### src/rtl/zxw_8bit_dncnt_timer_pkg.sv
// Shared definitions for the down-counting timer: state encoding and default width.
// Latency: n/a (package). Backpressure: n/a.
package zxw_8bit_dncnt_timer_pkg;

    localparam int WIDTH_DEF = 8;

    typedef enum logic [1:0] {
        S_IDLE = 2'b00,
        S_RUN  = 2'b01,
        S_DONE = 2'b10
    } state_t;

    // A state that accepts Start, i.e. anything other than an active countdown.
    function automatic logic start_ok(input state_t s);
        return (s != S_RUN);
    endfunction

endpackage

### src/rtl/zxw_nbit_dncnt_v.sv
// Datapath down counter: synchronous load, decrement, or hold; load beats decrement.
// Latency: one cycle from command to o_q. Backpressure: none, decrement saturates at zero.
module zxw_nbit_dncnt_v
    import zxw_8bit_dncnt_timer_pkg::*;
#(
    parameter int WIDTH = WIDTH_DEF
) (
    input  logic             i_clk,
    input  logic             i_rst,
    input  logic             i_load,
    input  logic [WIDTH-1:0] i_load_val,
    input  logic             i_dec,
    output logic [WIDTH-1:0] o_q,
    output logic             o_is_one,
    output logic             o_is_zero
);

    logic [WIDTH-1:0] r_q;
    logic             w_zero;

    assign w_zero = (r_q == '0);

    always_ff @(posedge i_clk) begin
        if (i_rst) begin
            r_q <= '0;
        end else if (i_load) begin
            r_q <= i_load_val;
        end else if (i_dec && !w_zero) begin
            // Guarded so the count can never wrap below zero.
            r_q <= r_q - 1'b1;
        end
    end

    assign o_q       = r_q;
    assign o_is_zero = w_zero;
    assign o_is_one  = (r_q == {{(WIDTH-1){1'b0}}, 1'b1});

endmodule

### src/rtl/zxw_8bit_dncnt_timer.sv
// Programmable down-count timer with one-shot and periodic auto-reload modes.
// Latency: Q/Busy/Done/TC registered, one cycle after the controlling edge. Backpressure: none.
module zxw_8bit_dncnt_timer
    import zxw_8bit_dncnt_timer_pkg::*;
#(
    parameter int WIDTH = WIDTH_DEF
) (
    input  logic             i_clk,
    input  logic             i_rst,
    input  logic [WIDTH-1:0] i_d,
    input  logic             i_ld_en,
    input  logic             i_start,
    input  logic             i_cnt_en,
    input  logic             i_mode,
    output logic [WIDTH-1:0] o_q,
    output logic             o_tc,
    output logic             o_busy,
    output logic             o_done
);

    state_t           r_state;
    state_t           w_state_nxt;
    logic [WIDTH-1:0] r_reload;
    logic [WIDTH-1:0] w_reload_nxt;
    logic             r_tc;
    logic             w_tc_nxt;
    logic             r_busy;
    logic             r_done;

    logic             w_load;
    logic [WIDTH-1:0] w_load_val;
    logic             w_dec;
    logic [WIDTH-1:0] w_q;
    logic             w_q_is_one;
    logic             w_q_is_zero;
    logic             w_reload_zero;

    assign w_reload_zero = (r_reload == '0);

    zxw_nbit_dncnt_v #(
        .WIDTH (WIDTH)
    ) u_cnt (
        .i_clk      (i_clk),
        .i_rst      (i_rst),
        .i_load     (w_load),
        .i_load_val (w_load_val),
        .i_dec      (w_dec),
        .o_q        (w_q),
        .o_is_one   (w_q_is_one),
        .o_is_zero  (w_q_is_zero)
    );

    // Priority below reset: LD_EN, then Start, then Cnt_EN.
    always_comb begin
        w_state_nxt  = r_state;
        w_reload_nxt = r_reload;
        w_tc_nxt     = 1'b0;
        w_load       = 1'b0;
        w_load_val   = r_reload;
        w_dec        = 1'b0;

        if (i_ld_en) begin
            w_reload_nxt = i_d;
            w_load       = 1'b1;
            w_load_val   = i_d;
            w_state_nxt  = S_IDLE;
        end else if (i_start && start_ok(r_state)) begin
            w_load     = 1'b1;
            w_load_val = r_reload;
            if (w_reload_zero) begin
                w_state_nxt = S_DONE;
                w_tc_nxt    = 1'b1;
            end else begin
                w_state_nxt = S_RUN;
            end
        end else if (r_state == S_RUN && i_cnt_en) begin
            if (w_q_is_one) begin
                w_tc_nxt = 1'b1;
                w_load   = 1'b1;
                if (i_mode) begin
                    w_load_val = r_reload;
                end else begin
                    w_load_val  = '0;
                    w_state_nxt = S_DONE;
                end
            end else begin
                w_dec = 1'b1;
            end
        end
    end

    always_ff @(posedge i_clk) begin
        if (i_rst) begin
            r_state  <= S_IDLE;
            r_reload <= '0;
            r_tc     <= 1'b0;
            r_busy   <= 1'b0;
            r_done   <= 1'b0;
        end else begin
            r_state  <= w_state_nxt;
            r_reload <= w_reload_nxt;
            r_tc     <= w_tc_nxt;
            r_busy   <= (w_state_nxt == S_RUN);
            r_done   <= (w_state_nxt == S_DONE);
        end
    end

    assign o_q    = w_q;
    assign o_tc   = r_tc;
    assign o_busy = r_busy;
    assign o_done = r_done;

endmodule

### config.mk
export PLATFORM = ihp-sg13g2
export DESIGN_NAME = zxw_8bit_dncnt_timer
export DESIGN_NICKNAME = d
export VERILOG_FILES = /design/src/rtl/zxw_8bit_dncnt_timer_pkg.sv /design/src/rtl/zxw_nbit_dncnt_v.sv /design/src/rtl/zxw_8bit_dncnt_timer.sv
export SDC_FILE = /design/constraint.sdc
export NUM_CORES = 1
export LEC_CHECK = 0
export ABC_AREA = 1
export ABC_CLOCK_PERIOD_IN_PS = 1350
export BUFFER_PORTS_ARGS = -buffer_cell sg13g2_buf_2
export CAP_MARGIN = 20
export CORE_MARGIN = 22
export CORE_UTILIZATION = 55
export DETAILED_ROUTE_END_ITERATION = 12
export GPL_TIMING_DRIVEN = 0
export HOLD_SLACK_MARGIN = 0.08
export PLACE_DENSITY_LB_ADDON = 0.1
export SETUP_SLACK_MARGIN = 0.2
export SLEW_MARGIN = 20
export SYNTH_ARGS = -nofsm -noshare
export SYNTH_HDL_FRONTEND = slang
export SYNTH_SLANG_ARGS = --single-unit
### constraint.sdc
create_clock -name i_clk -period 1.35 [get_ports i_clk]
set_clock_uncertainty 0.05 [all_clocks]
set_input_delay 0.135 -clock i_clk [delete_from_list [all_inputs] [get_ports i_clk]]
set_output_delay 0.135 -clock i_clk [all_outputs]
set_load 0.005 [all_outputs]
Word level (Yosys, flattened, before mapping) --
Index checks and enable logic that the tools add are counted.
Operators by class: add/sub/neg operators 1, eq/ne operators 5, multiplexer cells 23, reduce and logical (&&, ||, !) cells 8
Operators with widths (count):
- 8-bit 2-to-1 mux | 7
- 8-bit logical NOT | 2
- 2-bit 2-to-1 mux | 6
- 1-bit 2-to-1 mux | 10
- 8-bit by 1-bit == test with 1-bit output (second input constant) | 1
- 8-bit by 1-bit subtractor with 8-bit output (second input constant) | 1
- 2-bit by 1-bit == test with 1-bit output (second input constant) | 2
- 1-bit logical AND | 3
- 2-bit == test (second input constant) | 1
- 2-bit by 1-bit != test with 1-bit output (second input constant) | 1
- 2-bit nonzero test | 1
- 2-bit OR reduction | 1
- 1-bit logical NOT | 1
Storage, ports and cells: bits in registers 21, output and inout port bits 11

Longest topological paths before layout --
Gate-level depths: netlist of the first run.
depth in word-level cells 8, mapped depth 11, depth with buffers taken out 11

By module --
From an unflattened synthesis of the first run, not the netlist that was laid out.
Unflattened totals: cell total of the unflattened synthesis 184, area, all modules 2346.0 sq um
Modules (own cells, without submodules):
- zxw_8bit_dncnt_timer | instances 1, cells each 99, area each 1308.2 sq um, seq. area each 636.9 sq um
- zxw_nbit_dncnt_v | instances 1, cells each 85, area each 1037.8 sq um, seq. area each 391.9 sq um

Least setup slack after synthesis of the first run --
OpenSTA, ideal clock, no wires.
path type register to register, from reg u_cnt.r_q[0] (netlist: u_cnt.o_q[0]), to reg u_cnt.r_q[3] (netlist: u_cnt.o_q[3]), data arrival time 0.886 ns, data required time 1.180 ns, path slack 0.294 ns, stages on the path, launching flop included 12, path through dfrbpq_1 -> inv_1 -> nor2_1 -> nand2_1 -> nor2_2 -> nand2_2 -> nand2_2 -> buf_8 -> nand2_1 -> a21oi_1 -> nor2_1 -> nor2_1
Between the ends: longest elaborated chain between the ends 7
RTL lines:
- from (decl) | line zxw_nbit_dncnt_v.sv:18 | logic [WIDTH-1:0] r_q;
- from (signal assigned) | line zxw_nbit_dncnt_v.sv:27 | r_q <= i_load_val;
- from (signal assigned) | line zxw_nbit_dncnt_v.sv:30 | r_q <= r_q - 1'b1;
- 8-bit by 1-bit == test with 1-bit output | line zxw_nbit_dncnt_v.sv:36 | assign o_is_one = (r_q == {{(WIDTH-1){1'b0}}, 1'b1});
- 1-bit 2-to-1 mux | line zxw_8bit_dncnt_timer.sv:77 | if (w_q_is_one) begin
- 1-bit 2-to-1 mux | line zxw_8bit_dncnt_timer.sv:76 | end else if (r_state == S_RUN && i_cnt_en) begin
- 1-bit 2-to-1 mux | line zxw_8bit_dncnt_timer.sv:67 | end else if (i_start && start_ok(r_state)) begin
- 1-bit 2-to-1 mux | line zxw_8bit_dncnt_timer.sv:62 | if (i_ld_en) begin
- 1-bit logical AND | line zxw_nbit_dncnt_v.sv:28 | end else if (i_dec && !w_zero) begin
- 2-bit nonzero test (no source line)
Several ways; a longest one is shown, not always the timed one. The select of a mux whose other input is x is not followed. A chain may end at the register's enable or synchronous reset.

Worst setup path in the final report of the first run --
from reg u_cnt.r_q[2] (netlist: u_cnt.o_q[2]), to reg u_cnt.r_q[4] (netlist: u_cnt.o_q[4])
The elaborated chain is that of the path after synthesis.

==> flow_metrics.tcl, run 1 <==
set metrics [dict create \
    worst_slew_pin_slew_ps 182 \
    required_ps 1390 \
    viasPerCell 5.04 \
    grt_util_all_layers_pct 5.43 \
    critical_path_end_type "flop" \
    critPathMaxFanout 3 \
    fp.coreArea_sq_um 4230 \
    tritoncts "done" \
    post-route-period-util_pct 90.1 \
    dp.final_hpwl_mm 3.51 \
    setup_slack_ps 134 \
    total_clock_sinks 21 \
    detailedRoute.firstIterationViolations 100 \
    detailedPlace.worstSlack_ps -47.2 \
    placementRows 17 \
    synth_seq_cells 21 \
    diodes 0 \
    design.portCount 25 \
    totalPowerFinal_mw 1.42 \
    clk_path_buf_depth 2 \
    final.hold.worst_slack_ps 163 \
    outcome "complete, no violations" \
    antenna_violating_nets_post_route 0 \
    worst_setup_hold_path_clk_slew_ps 70 \
    max_freq_mhz 822 \
    syn_to_final_growth_pct 35.8 \
    grt_use_metal2_pct 14.3 \
    route.final.wire_length_mm 5.03 \
    path_class "reg2reg" \
    first_global_vias 1328 \
    total_leakage_power_nw 80.6 \
    worst_skew_pair.late_latency_ps 200 \
    setup_violations 0 \
    port_buffers 23 \
    cts_made_buffers 5 \
    grt_most_used_layer "Metal2" \
    global_route.overflow_total 0 \
    area_of_all_placed_cells_without_fillers_sq_um 3270 \
    die_height_um 110 \
    antenna_violations_before_repair 0 \
    clk_root_buffer_cell "sg13g2_buf_2" \
    syn-cell-area_sq_um 2410 \
    gp_congestion 0.505 \
    fanout_violations 0 \
    grt_pass1_wl_mm 7.47 \
    remaining_drc_errors 0 \
    hold_class "in2reg" \
    dieWidth_um 110 \
    final_common_cell "sg13g2_buf_2" \
    total_number_of_vias 1376 \
    tap-cell-count 0 \
    netlist-cell-type-count 23 \
    rsz0062_at_grt "true" \
    synthesis.instances 189 \
    timing.setup.tns_ps 0 \
    globalRoutemetal4Util_pct 0 \
    slew_viol_final 0 \
    grtUsagemetal3_pct 8.23 \
    routed_wire_length_per_instance_um 18.4 \
    first_pass_iteration_count_of_the_detailed_router 4 \
    vdd.ir_drop.worst_mv 3.69 \
    critical_path.startpoint_type "flop" \
    p_per_area_nw_per_um2 435 \
    finalCriticalPeriod_ps 1220 \
    die_area_sq_um 12100 \
    timing.final.hold_violations 0 \
    synthesis.area_per_instance_sq_um 12.7 \
    h-tree-depth 2 \
    final_layout_size_suffix_gt1_share_pct 34.4 \
    synth_seq_area_share_pct 42.7 \
    floorplan.initialDensity_pct 57.0 \
    most-common-layout-cells "31 x sg13g2_buf_2, 27 x sg13g2_nand2_2, 27 x sg13g2_buf_1" \
    grt_max_degree 9 \
    arrival_ps 1260 \
    max-slew-margin-rel_pct 92.7 \
    fin_nets 286 \
    cell_area_reported_after_detailed_placement_sq_um 2790 \
    yosys_warnings 1 \
    drv_cap 0 \
]
==> area by class of cell <==
type | count | area (sq um)
fillers | 196 | 954
flip-flops and latches | 21 | 1040
clock buffers | 5 | 45.4
clock inverters | 3 | 16.3
repair buffers | 56 | 517
tie cells | 21 | 152
plain buffers | 4 | 63.5
multi-input cells | 136 | 1280
inverters | 27 | 156
==> worst paths after layout <==
kind / to / cells after the start / slack (ps) / start
setup / recovery: u_cnt.o_q[4]$_SDFFE_PP0P_ / 14 / 130 / u_cnt.o_q[2]$_SDFFE_PP0P_
hold / removal: r_reload[5]$_SDFFE_PP0P_ / 5 / 160 / i_d[5]
setup reg to reg: u_cnt.o_q[4]$_SDFFE_PP0P_ / 14 / 130 / u_cnt.o_q[2]$_SDFFE_PP0P_
hold reg to reg: u_cnt.o_q[4]$_SDFFE_PP0P_ / 2 / 310 / u_cnt.o_q[4]$_SDFFE_PP0P_
==> stage by stage <==
stage	cells	utilization (%)
2_1_floorplan	209	-
3_3_place_gp	232	65.4
6_report	273	77.4
3_5_place_dp	236	66.1
4_1_cts	262	72.5
5_1_grt	273	77.4
==> power breakdown <==
| part | internal [mW] | switching (mW) | total, mW |
|---|---|---|---|
| Clock | 0.0810 | 0.144 | 0.225 |
| Combinational | 0.136 | 0.164 | 0.299 |
| Sequential | 0.884 | 0.0151 | 0.899 |
| Total | 1.10 | 0.323 | 1.42 |
==> critical path: stages, from the launching register on <==
cell and delay, ps:
sg13g2_dfrbpq_2 210, sg13g2_nor2_2 90, sg13g2_buf_1 90, sg13g2_buf_1 70, sg13g2_buf_1 60, sg13g2_buf_1 60, sg13g2_buf_1 60, sg13g2_buf_1 70
sg13g2_nand2_2 60, sg13g2_nand2_2 50, sg13g2_nand2_2 50, sg13g2_nor2_2 60, sg13g2_nand2_2 50, sg13g2_nand2_1 30, sg13g2_nor3_1 40
==> flip-flops by register name, indices dropped and copies added (netlist names) <==
| name | flops |
|---|---|
| o_busy | 1 |
| o_done | 1 |
| o_tc | 1 |
| r_reload | 8 |
| r_state | 2 |
| u_cnt.o_q | 8 |
==> timing repair <==
item	CTS	global route
endpoints found under the setup margin	9	12
gates resized for setup	16	30
hold buffers	1	0
hold endpoints to repair	2	0
setup buffers	17	11
pin swaps	7	17
==> synthesized netlist by cell type (all sizes together) <==
cell type	count	share of area [%]
dfrbpq	21	43
nand3	6	2.3
nor3	4	2.1
tiehi	1	0.30
nor2	32	11
and2	6	2.3
inv	27	6.3
o21ai	6	2.3
xor2	1	0.60
nand2b	3	1.1
nand4	1	0.45
xnor2	3	1.8
nor2b	4	1.7
buf	4	2.6
a21oi	18	6.8
nand2	52	16
==> layer usage <==
layer	share of wire, %	wire length [um]	up-vias
Metal5	0	0	-
Metal4	2.7	135	0
Metal3	41	2040	26
Metal2	57	2860	606
Metal1	-	-	744
==> kinds of logic after synthesis <==
logic type | share of synthesized area [%]
compound gates | 9.04
xor+xnor | 2.41
buf+inv | 8.89
flops | 42.7
other cells | 0.301
simple gates | 36.7
Power figures use the tool's default switching activity.
==> run 2, diff against run 1 <==
Settings changed: CORE_UTILIZATION 55 to 56, PLACE_DENSITY set to 0.81, PLACE_DENSITY_LB_ADDON 0.1 to unset.
==> run 2 against run 1 <==
  * Worst hold slack lost 18 ps
  * Flip-flop and latch count is the same
  * Critical path depth shrank 5
  * Clock-buffer cell count is the same
  * Combinational power shrank 1%
  * Non-clock buffer count shrank 2
  * First-iteration DRC count grew 16%
  * Utilization grew 0.18 points
==> flow_metrics.tcl, run 2 (synthesized netlist as in run 1, its figures left out) <==
set metrics [dict create \
    setup_violations 0 \
    global_route.overflow_total 0 \
    fp.coreArea_sq_um 4190 \
    vdd.ir_drop.worst_mv 4.14 \
    grt_max_degree 9 \
    rsz0062_at_grt "true" \
    final_layout_size_suffix_gt1_share_pct 35.1 \
    routed_wire_length_per_instance_um 20.0 \
    cts_made_buffers 5 \
    critical_path.startpoint_type "flop" \
    fanout_violations 0 \
    tritoncts "done" \
    diodes 0 \
    max_freq_mhz 814 \
    first_pass_iteration_count_of_the_detailed_router 4 \
    clk_root_buffer_cell "sg13g2_buf_2" \
    detailedRoute.firstIterationViolations 116 \
    reg2reg_setup_slack_ps 120 \
    power.share.sequential_pct 63.4 \
    outcome "complete, no violations" \
    totalPowerFinal_mw 1.42 \
    hold_class "in2reg" \
    first_global_vias 1312 \
    placementRows 17 \
    syn_to_final_growth_pct 35.1 \
    slew_viol_final 0 \
    final_common_cell "sg13g2_buf_2" \
    port_buffers 23 \
    pwr-share-comb_pct 20.7 \
    setup_slack_ps 122 \
    grt_util_all_layers_pct 5.93 \
    finalCriticalPeriod_ps 1230 \
    tap-cell-count 0 \
    internal_power_mw 1.10 \
    critical_path_end_type "flop" \
    netSwitchingPower_mw 0.325 \
    route.final.wire_length_mm 5.42 \
    total_leakage_power_nw 83.1 \
    path_class "reg2reg" \
    grt_pass1_wl_mm 7.91 \
    design.portCount 25 \
    total_number_of_vias 1420 \
    total_clock_sinks 21 \
    hold_path_depth 5 \
    worst_skew_pair.late_latency_ps 200 \
    p_per_area_nw_per_um2 436 \
    switching_share_pct 22.9 \
    detailedPlace.worstSlack_ps -13.7 \
    dp.final_hpwl_mm 3.69 \
    arrival_ps 1270 \
    die_area_sq_um 12000 \
    remaining_drc_errors 0 \
    hold-path-endpoint "r_reload[5]$_SDFFE_PP0P_" \
    h-tree-depth 2 \
    dieWidth_um 110 \
    power.share.clock_pct 15.8 \
    die_height_um 110 \
    antenna_violating_nets_post_route 0 \
    most-common-layout-cells "33 x sg13g2_buf_2, 29 x sg13g2_nand2_1, 24 x sg13g2_inv_1, 24 x sg13g2_buf_1, 23 x sg13g2_nand2_2" \
    floorplan.initialDensity_pct 57.4 \
    worstRegToRegCells 9 \
    max-slew-margin-rel_pct 91.9 \
    worst_setup_hold_path_clk_slew_ps 70 \
    clk_path_buf_depth 2 \
    crit-reg2reg-launch "u_cnt.o_q[0]$_SDFFE_PP0P_" \
    hold_start "i_d[5]" \
    gp_congestion 0.479 \
    worst_slew_pin_slew_ps 203 \
    timing.final.hold_violations 0 \
    viasPerCell 5.24 \
    required_ps 1390 \
    fin_nets 284 \
    antenna_violations_before_repair 0 \
    drv_cap 0 \
    critPathMaxFanout 4 \
    regToRegEndpoint "u_cnt.o_q[4]$_SDFFE_PP0P_" \
    post-route-period-util_pct 91.0 \
]
run 2: changes by cell type in the layout (fill, tap and decap cells not counted), sizes merged:
| cell | delta |
|---|---|
| buf | -2 |
run 2: power by group through the flow:
stage | combinational [mW] | sequential, mW | clock, mW
after floorplan | 0.148 | 0.910 | 0
after global placement | 0.203 | 0.912 | 0
after detailed placement | 0.212 | 0.913 | 0
after CTS | 0.242 | 0.899 | 0.231
after global routing | 0.323 | 0.902 | 0.253
final | 0.295 | 0.901 | 0.225
run 2: worst max path at each step:
stage / start / end / slack (ps) / cells past startpoint
2_1_floorplan: u_cnt.o_q[0]$_SDFFE_PP0P_ / u_cnt.o_q[3]$_SDFFE_PP0P_ / 290 / 11
3_3_place_gp: u_cnt.o_q[2]$_SDFFE_PP0P_ / u_cnt.o_q[7]$_SDFFE_PP0P_ / 140 / 8
3_5_place_dp: u_cnt.o_q[0]$_SDFFE_PP0P_ / u_cnt.o_q[2]$_SDFFE_PP0P_ / -10 / 12
4_1_cts: r_state[0]$_SDFF_PP0_ / u_cnt.o_q[3]$_SDFFE_PP0P_ / 190 / 7
5_1_grt: u_cnt.o_q[0]$_SDFFE_PP0P_ / u_cnt.o_q[4]$_SDFFE_PP0P_ / 60 / 9
6_report: u_cnt.o_q[0]$_SDFFE_PP0P_ / u_cnt.o_q[4]$_SDFFE_PP0P_ / 120 / 9
run 2: repair_timing:
item / 4_1_cts / 5_1_grt
hold endpoints to repair: 2 / 0
hold buffers: 1 / 0
endpoints found under the setup margin: 8 / 12
resized for setup: 18 / 33
setup buffers: 13 / 13
pin swaps: 5 / 19
run 2: layout make-up:
| cell class | instances | area (sq um) |
|---|---|---|
| clock buffers | 5 | 45.4 |
| inverters | 27 | 165 |
| clock inverters | 3 | 16.3 |
| repair buffers | 54 | 499 |
| multi-input cells | 136 | 1270 |
| plain buffers | 4 | 63.5 |
| tie cells | 21 | 152 |
| flip-flops and latches | 21 | 1050 |
| fillers | 179 | 940 |
run 2: per-stage QoR:
step / cell area (sq um) / setup TNS (ps) / std cells / hold slack, ps / utilization, %
2_1_floorplan: 2550 / 0 / 209 / 141 / -
3_3_place_gp: 2760 / 0 / 232 / 236 / 65.9
3_5_place_dp: 2790 / -24.3 / 236 / 243 / 66.6
4_1_cts: 3020 / 0 / 258 / 133 / 72.0
5_1_grt: 3260 / 0 / 271 / 132 / 77.6
6_report: 3260 / 0 / 271 / 145 / 77.6
run 2: metal layers:
| metal | track usage (%) | up-vias | routed length [um] | share of wire [%] |
|---|---|---|---|---|
| Metal1 | - | 738 | - | - |
| Metal2 | 16.1 | 620 | 3050 | 56 |
| Metal3 | 8.57 | 62 | 2000 | 37 |
| Metal4 | 0 | 0 | 372 | 6.9 |
| Metal5 | 0 | - | 0 | 0 |
run 2: worst max-delay path: stages, from the launching register on:
cell and delay, ps:
sg13g2_dfrbpq_2 210, sg13g2_buf_1 100, sg13g2_nor2_1 190, sg13g2_nand2_1 160, sg13g2_nand2_1 70, sg13g2_nand2_1 70
sg13g2_nor2_1 90, sg13g2_nand2_1 90, sg13g2_nand2_1 50, sg13g2_nor3_1 30
==> run 3, diff against run 2 <==
Settings changed: ABC_CLOCK_PERIOD_IN_PS 1350 to 1400.
Clock period 1.35 ns to 1.4 ns, I/O delays scaled along.
==> run 3 against run 2 <==
  * Power decreased by 6.4%
  * Combinational power decreased by 17%
  * Sequential share of layout area increased by 1.7 points
  * Register-to-register slack improved by 60 ps
  * Worst setup slack improved by 61 ps
  * Critical path type unchanged
  * Wire length decreased by 11%
  * Non-clock buffer count decreased by 9
  * Largest power group unchanged
  * Die area unchanged
  * Clock-buffer cell count unchanged
==> flow_metrics.tcl, run 3 (synthesized netlist as in run 1, its figures left out) <==
set metrics [dict create \
    placementRows 17 \
    clk_path_buf_depth 2 \
    most-common-layout-cells "37 x sg13g2_nand2_1, 30 x sg13g2_buf_2, 26 x sg13g2_inv_1" \
    arrival_ps 1250 \
    grt_max_degree 9 \
    worst_skew_pair.late_latency_ps 200 \
    final_layout_size_suffix_gt1_share_pct 27.9 \
    reg2reg_setup_slack_ps 180 \
    antenna_violating_nets_post_route 0 \
    max-slew-margin-rel_pct 92.6 \
    required_ps 1430 \
    placed_cells 236 \
    outcome "complete, no violations" \
    path_class "reg2reg" \
    hold_class "in2reg" \
    rsz0062_at_grt "true" \
    max_freq_mhz 822 \
    total_leakage_power_nw 86.9 \
    setup_violations 0 \
    crit_path_max_incr_delay_ps 200 \
    worst_slew_pin_slew_ps 185 \
    total_clock_sinks 21 \
    timing.setup.tns_ps 0 \
    gp_congestion 0.479 \
    critPathMaxFanout 8 \
    vdd.ir_drop.worst_mv 6.24 \
    final_common_cell "sg13g2_nand2_1" \
    grt_pass1_wl_mm 7.46 \
    critical_path_end_type "flop" \
    slew_viol_final 0 \
    fanout_violations 0 \
    viasPerCell 5.18 \
    finalCriticalPeriod_ps 1220 \
    syn_to_final_growth_pct 27.9 \
    die_area_sq_um 12000 \
    worst_setup_hold_path_clk_slew_ps 70 \
    dieWidth_um 110 \
    critical_path_most_common_cell "sg13g2_nand2_2" \
    die_height_um 110 \
    first_pass_iteration_count_of_the_detailed_router 4 \
    dp.final_hpwl_mm 3.69 \
    antenna_violations_before_repair 0 \
    cell_count_final_fillers_out 262 \
    fp.coreArea_sq_um 4190 \
    tap-cell-count 0 \
    worstPathCellList "inv_1, nor2_2, nand2_2, nor2_2, nand2_2, nand2_2, buf_8, buf_4, nand2_1, a21oi_2, nor2_1, nor2_1" \
    design.portCount 25 \
    remaining_drc_errors 0 \
    cts_made_buffers 5 \
    global_route.overflow_total 0 \
    port_buffers 23 \
    p_per_area_nw_per_um2 432 \
    critical_path.startpoint_type "flop" \
    total_number_of_vias 1357 \
    drv_cap 0 \
    routed_wire_length_per_instance_um 18.4 \
    post-route-period-util_pct 86.9 \
    route.final.wire_length_mm 4.82 \
    timing.final.hold_violations 0 \
    clk_root_buffer_cell "sg13g2_buf_2" \
    grt_util_all_layers_pct 5.62 \
    fin_nets 275 \
    h-tree-depth 2 \
    floorplan.initialDensity_pct 57.4 \
    first_global_vias 1231 \
    tritoncts "done" \
    cpMaxStageDelayCell "sg13g2_dfrbpq_2" \
    diodes 0 \
    detailedRoute.firstIterationViolations 117 \
]
-- run 3: cell types whose count changed in the layout (fill, tap and decap cells not counted) --
cell             previous run  this run
sg13g2_buf_4                0         1
sg13g2_inv_1               24        26
sg13g2_nand2_2             23        15
sg13g2_buf_1               24        20
sg13g2_buf_8                5         2
sg13g2_nor2_2              14         9
sg13g2_nand2_1             29        37
sg13g2_nor2_1              18        23
sg13g2_dfrbpq_2             9         7
sg13g2_inv_4                2         0
sg13g2_buf_2               33        30
sg13g2_dfrbpq_1            12        14
-- run 3: area by class of cell --
| cell class | instances | area, sq um |
|---|---|---|
| multi-input cells | 136 | 1220 |
| fillers | 200 | 1110 |
| flip-flops and latches | 21 | 1040 |
| repair buffers | 45 | 386 |
| inverters | 27 | 154 |
| tie cells | 21 | 152 |
| plain buffers | 4 | 63.5 |
| clock buffers | 5 | 45.4 |
| clock inverters | 3 | 16.3 |
-- run 3: critical path, delay by kind of cell, from the launching register on --
family                 cells  cell delay (ps)
buffers and inverters      3              240
flip-flops                 1              200
AND/OR/NAND/NOR            8              520
AO/OA/AOI/OAI              1               70
-- run 3: worst paths after layout --
check / startpoint / endpoint / depth (start not counted)
worst max register to register: u_cnt.o_q[0]$_SDFFE_PP0P_ / u_cnt.o_q[3]$_SDFFE_PP0P_ / 12
worst max-delay path: u_cnt.o_q[0]$_SDFFE_PP0P_ / u_cnt.o_q[3]$_SDFFE_PP0P_ / 12
worst min-delay path: i_d[5] / r_reload[5]$_SDFFE_PP0P_ / 5
worst min register to register: r_reload[5]$_SDFFE_PP0P_ / r_reload[5]$_SDFFE_PP0P_ / 2
-- run 3: timing repair --
| item | 4_1_cts | 5_1_grt |
|---|---|---|
| endpoints found under the hold margin | 2 | 0 |
| pin swaps | 3 | 10 |
| endpoints found under the setup margin | 8 | 10 |
| setup buffers | 7 | 10 |
| hold buffers | 1 | 0 |
| gates resized for setup | 11 | 16 |
-- run 3: where the power goes --
part / total (mW) / switching [mW] / internal [mW]
combinational: 0.246 / 0.140 / 0.106
sequential: 0.868 / 0.0153 / 0.852
clock: 0.216 / 0.138 / 0.0780
-- run 3: metrics by stage --
stage                     total power [mW]  area, sq um  util, %  hold WS, ps  setup slack [ps]
final                                 1.33         3080     73.4          146               183
after global routing                  1.39         3080     73.4          138              58.1
after CTS                             1.31         2950     70.3          138               206
after detailed placement              1.08         2790     66.6          248              36.3
after global placement                1.07         2760     65.9          241               186
after floorplan                       1.02         2550        -          146               344
-- run 3: per-layer routing --
layer   routed length [um]  global-route usage [%]
Metal2                2700                    15.4
Metal4                 207                       0
Metal3                1880                    8.06
Metal5                  31                       0
